<file path="src/rtl/axi4_lite_line_master.sv">
`default_nettype none
// ============================================================================
// Module  : axi4_lite_line_master
// Brief   : Moves one cache line between the cache and an AXI4-Lite slave,
//           one word transaction at a time (line fill or line writeback).
//           Optional macro AXI_RESP_CHECK_EN enables the sticky o_axi_err flag.
// Rev     : 1.0  initial release
// ============================================================================
module axi4_lite_line_master #(
    parameter int ADDR_W     = 32,
    parameter int DATA_W     = 32,
    parameter int LINE_WORDS = 16
) (
    input  logic                          i_clk,
    input  logic                          i_arstn,

    input  logic                          i_read_start,
    input  logic                          i_write_start,
    input  logic [ADDR_W-1:0]             i_line_addr,
    output logic [$clog2(LINE_WORDS)-1:0] o_word_idx,
    input  logic [DATA_W-1:0]             i_wr_word,
    output logic [DATA_W-1:0]             o_rd_word,
    output logic                          o_rd_word_we,
    output logic                          o_axi_done,
    output logic                          o_axi_err,

    output logic [ADDR_W-1:0]             o_awaddr,
    output logic [2:0]                    o_awprot,
    output logic                          o_awvalid,
    input  logic                          i_awready,

    output logic [DATA_W-1:0]             o_wdata,
    output logic [DATA_W/8-1:0]           o_wstrb,
    output logic                          o_wvalid,
    input  logic                          i_wready,

    input  logic [1:0]                    i_bresp,
    input  logic                          i_bvalid,
    output logic                          o_bready,

    output logic [ADDR_W-1:0]             o_araddr,
    output logic [2:0]                    o_arprot,
    output logic                          o_arvalid,
    input  logic                          i_arready,

    input  logic [DATA_W-1:0]             i_rdata,
    input  logic [1:0]                    i_rresp,
    input  logic                          i_rvalid,
    output logic                          o_rready
);

    localparam int c_IDX_W  = $clog2(LINE_WORDS);
    localparam int c_BYTE_W = $clog2(DATA_W / 8);
    localparam int c_OFF_W  = c_IDX_W + c_BYTE_W;
    localparam logic [c_IDX_W-1:0] c_LAST_IDX = c_IDX_W'(LINE_WORDS - 1);

    typedef enum logic [2:0] {
        ST_IDLE    = 3'd0,
        ST_RD_ADDR = 3'd1,
        ST_RD_DATA = 3'd2,
        ST_WR_REQ  = 3'd3,
        ST_WR_RESP = 3'd4,
        ST_DONE    = 3'd5
    } state_t;

    state_t              r_state;
    state_t              w_state_nxt;
    logic [c_IDX_W-1:0]  r_idx;
    logic [ADDR_W-1:0]   r_base;
    logic                r_aw_pend;
    logic                r_w_pend;

    logic                w_latch;
    logic                w_idx_inc;
    logic                w_wr_enter;
    logic                w_last;
    logic [ADDR_W-1:0]   w_word_addr;

    assign w_last      = (r_idx == c_LAST_IDX);
    assign w_word_addr = r_base + (ADDR_W'(r_idx) << c_BYTE_W);

    // ------------------------------------------------------------------
    // State register
    // ------------------------------------------------------------------
    always_ff @(posedge i_clk or negedge i_arstn) begin
        if (!i_arstn) begin
            r_state <= ST_IDLE;
        end else begin
            r_state <= w_state_nxt;
        end
    end

    // ------------------------------------------------------------------
    // Next-state and channel control
    // ------------------------------------------------------------------
    always_comb begin
        w_state_nxt  = r_state;
        w_latch      = 1'b0;
        w_idx_inc    = 1'b0;
        w_wr_enter   = 1'b0;
        o_arvalid    = 1'b0;
        o_rready     = 1'b0;
        o_bready     = 1'b0;
        o_rd_word_we = 1'b0;
        o_axi_done   = 1'b0;

        case (r_state)
            ST_IDLE: begin
                if (i_write_start) begin
                    w_latch     = 1'b1;
                    w_wr_enter  = 1'b1;
                    w_state_nxt = ST_WR_REQ;
                end else if (i_read_start) begin
                    w_latch     = 1'b1;
                    w_state_nxt = ST_RD_ADDR;
                end
            end

            ST_RD_ADDR: begin
                o_arvalid = 1'b1;
                if (i_arready) begin
                    w_state_nxt = ST_RD_DATA;
                end
            end

            ST_RD_DATA: begin
                o_rready = 1'b1;
                if (i_rvalid) begin
                    o_rd_word_we = 1'b1;
                    w_idx_inc    = 1'b1;
                    w_state_nxt  = w_last ? ST_DONE : ST_RD_ADDR;
                end
            end

            ST_WR_REQ: begin
                // A channel counts as complete if it already handshook or does so now.
                if ((!r_aw_pend || i_awready) && (!r_w_pend || i_wready)) begin
                    w_state_nxt = ST_WR_RESP;
                end
            end

            ST_WR_RESP: begin
                o_bready = 1'b1;
                if (i_bvalid) begin
                    w_idx_inc = 1'b1;
                    if (w_last) begin
                        w_state_nxt = ST_DONE;
                    end else begin
                        w_wr_enter  = 1'b1;
                        w_state_nxt = ST_WR_REQ;
                    end
                end
            end

            ST_DONE: begin
                o_axi_done  = 1'b1;
                w_state_nxt = ST_IDLE;
            end

            default: begin
                w_state_nxt = ST_IDLE;
            end
        endcase
    end

    // ------------------------------------------------------------------
    // Line base and word counter
    // ------------------------------------------------------------------
    always_ff @(posedge i_clk or negedge i_arstn) begin
        if (!i_arstn) begin
            r_base <= '0;
            r_idx  <= '0;
        end else if (w_latch) begin
            r_base <= {i_line_addr[ADDR_W-1:c_OFF_W], {c_OFF_W{1'b0}}};
            r_idx  <= '0;
        end else if (w_idx_inc) begin
            // Wraps to 0 after the last word since LINE_WORDS is a power of two.
            r_idx <= r_idx + 1'b1;
        end
    end

    // ------------------------------------------------------------------
    // Independent AW / W valid tracking inside WR_REQ
    // ------------------------------------------------------------------
    always_ff @(posedge i_clk or negedge i_arstn) begin
        if (!i_arstn) begin
            r_aw_pend <= 1'b0;
            r_w_pend  <= 1'b0;
        end else if (w_wr_enter) begin
            r_aw_pend <= 1'b1;
            r_w_pend  <= 1'b1;
        end else if (r_state == ST_WR_REQ) begin
            if (i_awready) begin
                r_aw_pend <= 1'b0;
            end
            if (i_wready) begin
                r_w_pend <= 1'b0;
            end
        end
    end

    assign o_awvalid  = (r_state == ST_WR_REQ) && r_aw_pend;
    assign o_wvalid   = (r_state == ST_WR_REQ) && r_w_pend;
    assign o_awaddr   = w_word_addr;
    assign o_araddr   = w_word_addr;
    assign o_awprot   = 3'b000;
    assign o_arprot   = 3'b000;
    assign o_wdata    = i_wr_word;
    assign o_wstrb    = '1;
    assign o_rd_word  = i_rdata;
    assign o_word_idx = r_idx;

    logic w_unused_addr;
    assign w_unused_addr = ^i_line_addr[c_OFF_W-1:0];

    // ------------------------------------------------------------------
    // Response error flag
    // ------------------------------------------------------------------
`ifdef AXI_RESP_CHECK_EN
    logic r_err;

    always_ff @(posedge i_clk or negedge i_arstn) begin
        if (!i_arstn) begin
            r_err <= 1'b0;
        end else if ((o_rready && i_rvalid && (i_rresp != 2'b00)) ||
                     (o_bready && i_bvalid && (i_bresp != 2'b00))) begin
            r_err <= 1'b1;
        end
    end

    assign o_axi_err = r_err;
`else
    logic w_unused_resp;
    assign w_unused_resp = ^{i_rresp, i_bresp};
    assign o_axi_err     = 1'b0;
`endif

endmodule
`default_nettype wire
</file>
<file path="config.mk">
export PLATFORM = asap7
export DESIGN_NAME = axi4_lite_line_master
export DESIGN_NICKNAME = d
export VERILOG_FILES = /design/src/rtl/axi4_lite_line_master.sv
export SDC_FILE = /design/constraint.sdc
export NUM_CORES = 1
export LEC_CHECK = 0
export BUFFER_PORTS_ARGS = -buffer_cell BUFx2_ASAP7_75t_R
export CAP_MARGIN = 15
export CORE_ASPECT_RATIO = 0.8
export CORE_MARGIN = 1
export CORE_UTILIZATION = 25
export CORNER = BC
export DETAILED_ROUTE_END_ITERATION = 8
export GPL_TIMING_DRIVEN = 1
export SYNTH_ARGS = -nofsm -noshare
export SYNTH_HDL_FRONTEND = slang
export SYNTH_SLANG_ARGS = --single-unit
</file>
<file path="constraint.sdc">
# times in ps, capacitances in fF
create_clock -name i_clk -period 160 [get_ports i_clk]
set_input_delay 8 -clock i_clk [delete_from_list [all_inputs] [get_ports i_clk]]
set_output_delay 8 -clock i_clk [all_outputs]
set_load 0.5 [all_outputs]
</file>
==> impl_metrics.csv <==
group,metric,value,unit
outcome,outcome,"finished with violations",
outcome,violations,"negative setup slack",
power,p_per_area,52800,nW/um^2
worst_hold_path,hp-class,"input pin to flip-flop",
worst_hold_path,hold_depth,4,
timing,fin_skew,1.98,ps
clock_network,cts_sinks,35,
critical_path,worst-path-buf-inv,4,
critical_path,crit_fanout,5,
die,chipWidth,15.1,um
timing,finalMaxSlewViolations,0,
synthesis,synth_top_area_share,38.5,%
final_layout,design_area,46.0,um^2
routing,vias,2770,
critical_path,crit_arrival,166,ps
routing,final_antenna_net_count,0,
die,io_pins,259,
grt,grt_max_degree,20,
timing,final-setup-viol-count,40,
power,clkPwrFrac,10.0,%
power,combPwrFrac,64.7,%
critical_path,rrSetupSlack,-12,ps
timing,fmax,5760,MHz
grt,overflow,0,
place,io_buffers,105,
timing,relSlewSlack,78.9,%
routing,wl_per_cell,1.57,um
synthesis,synth_area_leaders,"DFFASRHQNx1 (38%), BUFx2 (25%), AO21x1 (8.9%)",
power,netSwitchingPower,0.826,mW
power,p_int,1.60,mW
final_layout,drive_gt1_share,56.4,%
critical_path,critPathRequiredTime,152,ps
grt,grt_pass1_vias,2773,
critical_path,cp-end-kind,"output pin",
power,leakagePower,24.7,nW
worst_hold_path,hp-start,"i_line_addr[18]",
power,report.power.total,2.43,mW
clock_network,htreeDepth,2,
critical_path,path_delay_family,"buffers and inverters",
routing,totalWireLength,807,um
synthesis,syn_area_per_cell,0.112,um^2
synthesis,ys_seq_elements,35,
timing,finalWorstSetupSlack,-13.6,ps
die,core.rowCount,38,
final_layout,area_delta_synth_final,33.4,%
critical_path,slowest_stage,"DFFASRHQNx1",
final_layout,antenna_cells,0,
routing,route.detailed.drc,0,
run,cap_violations,0,
clock_network,cts_made_buffers,5,
clock_network,cts_root_buf,"BUFx4",
die,die_y,12.5,um
critical_path,worst-r2r-cell-count,7,
synthesis,synthDistinctLibCells,26,
timing,min_period,174,ps
critical_path,crit_chain,"BUFx6f, INVx4, BUFx6f, OR3x1, NOR2x1, BUFx3",
timing,fin_tns_setup,-352,ps
timing,min_period_over_period,108,%
synthesis,syn_inst,308,
worst_hold_path,hold-path-endpoint,"r_base[18]",
critical_path,rr_startpoint,"r_state[2]",
synthesis,yosysTopAreaCell,"DFFASRHQNx1",
critical_path,r2r-end,"r_base[17]",
routing,via_per_inst,5.39,
final_layout,num-nets-final,546,
critical_path,path_common_cell,"BUFx6f",
grt,grt_pass1_wl,1200,um
place,postPlaceCellArea,39.0,um^2
timing,hold_viol,0,
place,place_hpwl,572,um
critical_path,slowest_delay,43,ps
routing,drt_pass1_iterations,3,
power,swShare,34.0,%
place,gp_congestion,0.538,
die,coreArea,134,um^2
clock_network,path_clk_slew,16,ps
timing,rsz0062_at_grt,"yes",
clock_network,cts_tree,"built",
clock_network,clk_latency,41,ps
routing,drt_iter0_markers,35,
grt,track_usage,4.85,%
die,die_area,189,um^2
power,seq_power_share,25.3,%
die,start_util,25.7,%
timing,tightest_slew,67.5,ps
synthesis,synth_warnings,1,
synthesis,syn-cell-area,34.5,um^2
clock_network,clock_path_buffers,2,
critical_path,startpoint_type,"flip-flop",
synthesis,yosysSeqAreaShare,38.5,%
critical_path,critPathKind,"flip-flop to output pin",
power,peakVddDrop,0.00778,V
[power by group through the flow]
stage               Sequential, mW  Clock (mW)  Combinational (mW)
finish                       0.615       0.242                1.57
global route                 0.622       0.259                1.66
CTS                          0.615       0.251                1.51
detailed placement           0.623           0                1.40
global placement             0.622           0                1.39
floorplan                    0.622           0                1.06
[cell families after synthesis]
family / count (synthesis) / synth area share [%]
buffers and inverters: 161 / 32.2
AO/OA/AOI/OAI: 46 / 12.5
flip-flops: 35 / 38.5
AND/OR/NAND/NOR: 64 / 16.6
other: 2 / 0.254
[Yosys cell counts]
cell type	number
NOR2x1	6
AOI21x1	2
AND4x1	5
AO21x2	4
AO22x1	1
BUFx3	2
OR3x1	5
BUFx6f	5
NAND2x1	8
BUFx2	117
OAI21x1	1
TIEHIx1	1
OR4x1	1
INVx2	1
AO21x1	35
AND2x2	26
OA21x2	1
AND3x1	9
AO32x1	1
OR2x2	3
OR4x2	1
INVx1	35
OAI22x1	1
TIELOx1	1
DFFASRHQNx1	35
INVx4	1
[registers in the layout, indices dropped and copies added, names as in the netlist]
name        count
o_word_idx      4
r_aw_pend       1
r_base         26
r_state         3
r_w_pend        1
[worst min-delay path: stages]
cell and delay [ps]:
BUFx2 10, BUFx2 12, BUFx2 12, AO21x1 14
[per-stage QoR]
step	util (%)	hold slack (ps)	setup slack, ps	cells
6_report	34.3	1.55	-13.6	514
2_1_floorplan	-	-8.90	-9.16	356
5_1_grt	34.3	0.0527	-18.7	514
3_5_place_dp	29.1	16.0	-5.26	432
3_3_place_gp	29.1	16.0	-4.03	432
4_1_cts	33.7	0.291	-15.7	507
[cell type report]
type                            instances  area, um^2
Multi-Input combinational cell        110        10.1
Clock buffer                            8       0.889
Inverter                               37        1.68
Timing Repair Buffer                  198        15.6
Fill cell                             648        88.1
Sequential cell                        35        13.3
Tap cell                               76        2.22
Tie cell                               50        2.19
[routing by layer]
layer | global-route usage (%) | wire length (um)
M3 | 9.79 | 352
M7 | 0 | 0
M4 | 2.27 | 86
M6 | 0.430 | 3
M2 | 9.06 | 283
M5 | 2.45 | 80
[timing repair]
action / 4_1_cts / 5_1_grt
hold buffers: 62 / 1
setup endpoints to repair: 12 / 39
cloned: 0 / 3
hold endpoints to repair: 65 / 1
gates resized for setup: 9 / 13
pin swaps: 4 / 4
setup buffers: 5 / 3
[cells in the final DEF (no fill, tap or decap), types with 2 or more instances in the layout]
cell type    instances
AND2x2              26
AND3x1               8
AND4x1               5
AO21x1              34
AO21x2               5
AOI21x1              2
BUFx2              165
BUFx3               23
BUFx4                5
BUFx6f              12
DFFASRHQNx1         35
INVx1               35
NAND2x1              7
NOR2x1               6
OR2x2                3
OR3x1                4
TIEHIx1             39
TIELOx1             11
[worst max path at each step]
stage | slack, ps | depth (start not counted) | startpoint | end
after global routing | -19 | 6 | r_state[2] | o_wvalid
final | -14 | 6 | r_state[2] | o_wvalid
after detailed placement | -5 | 5 | r_state[1] | o_word_idx[3]
after CTS | -16 | 6 | r_state[2] | o_awvalid
after global placement | -4 | 5 | r_state[1] | o_word_idx[3]
after floorplan | -9 | 7 | r_state[2] | o_word_idx[3]
Power figures use the tool's default switching activity.
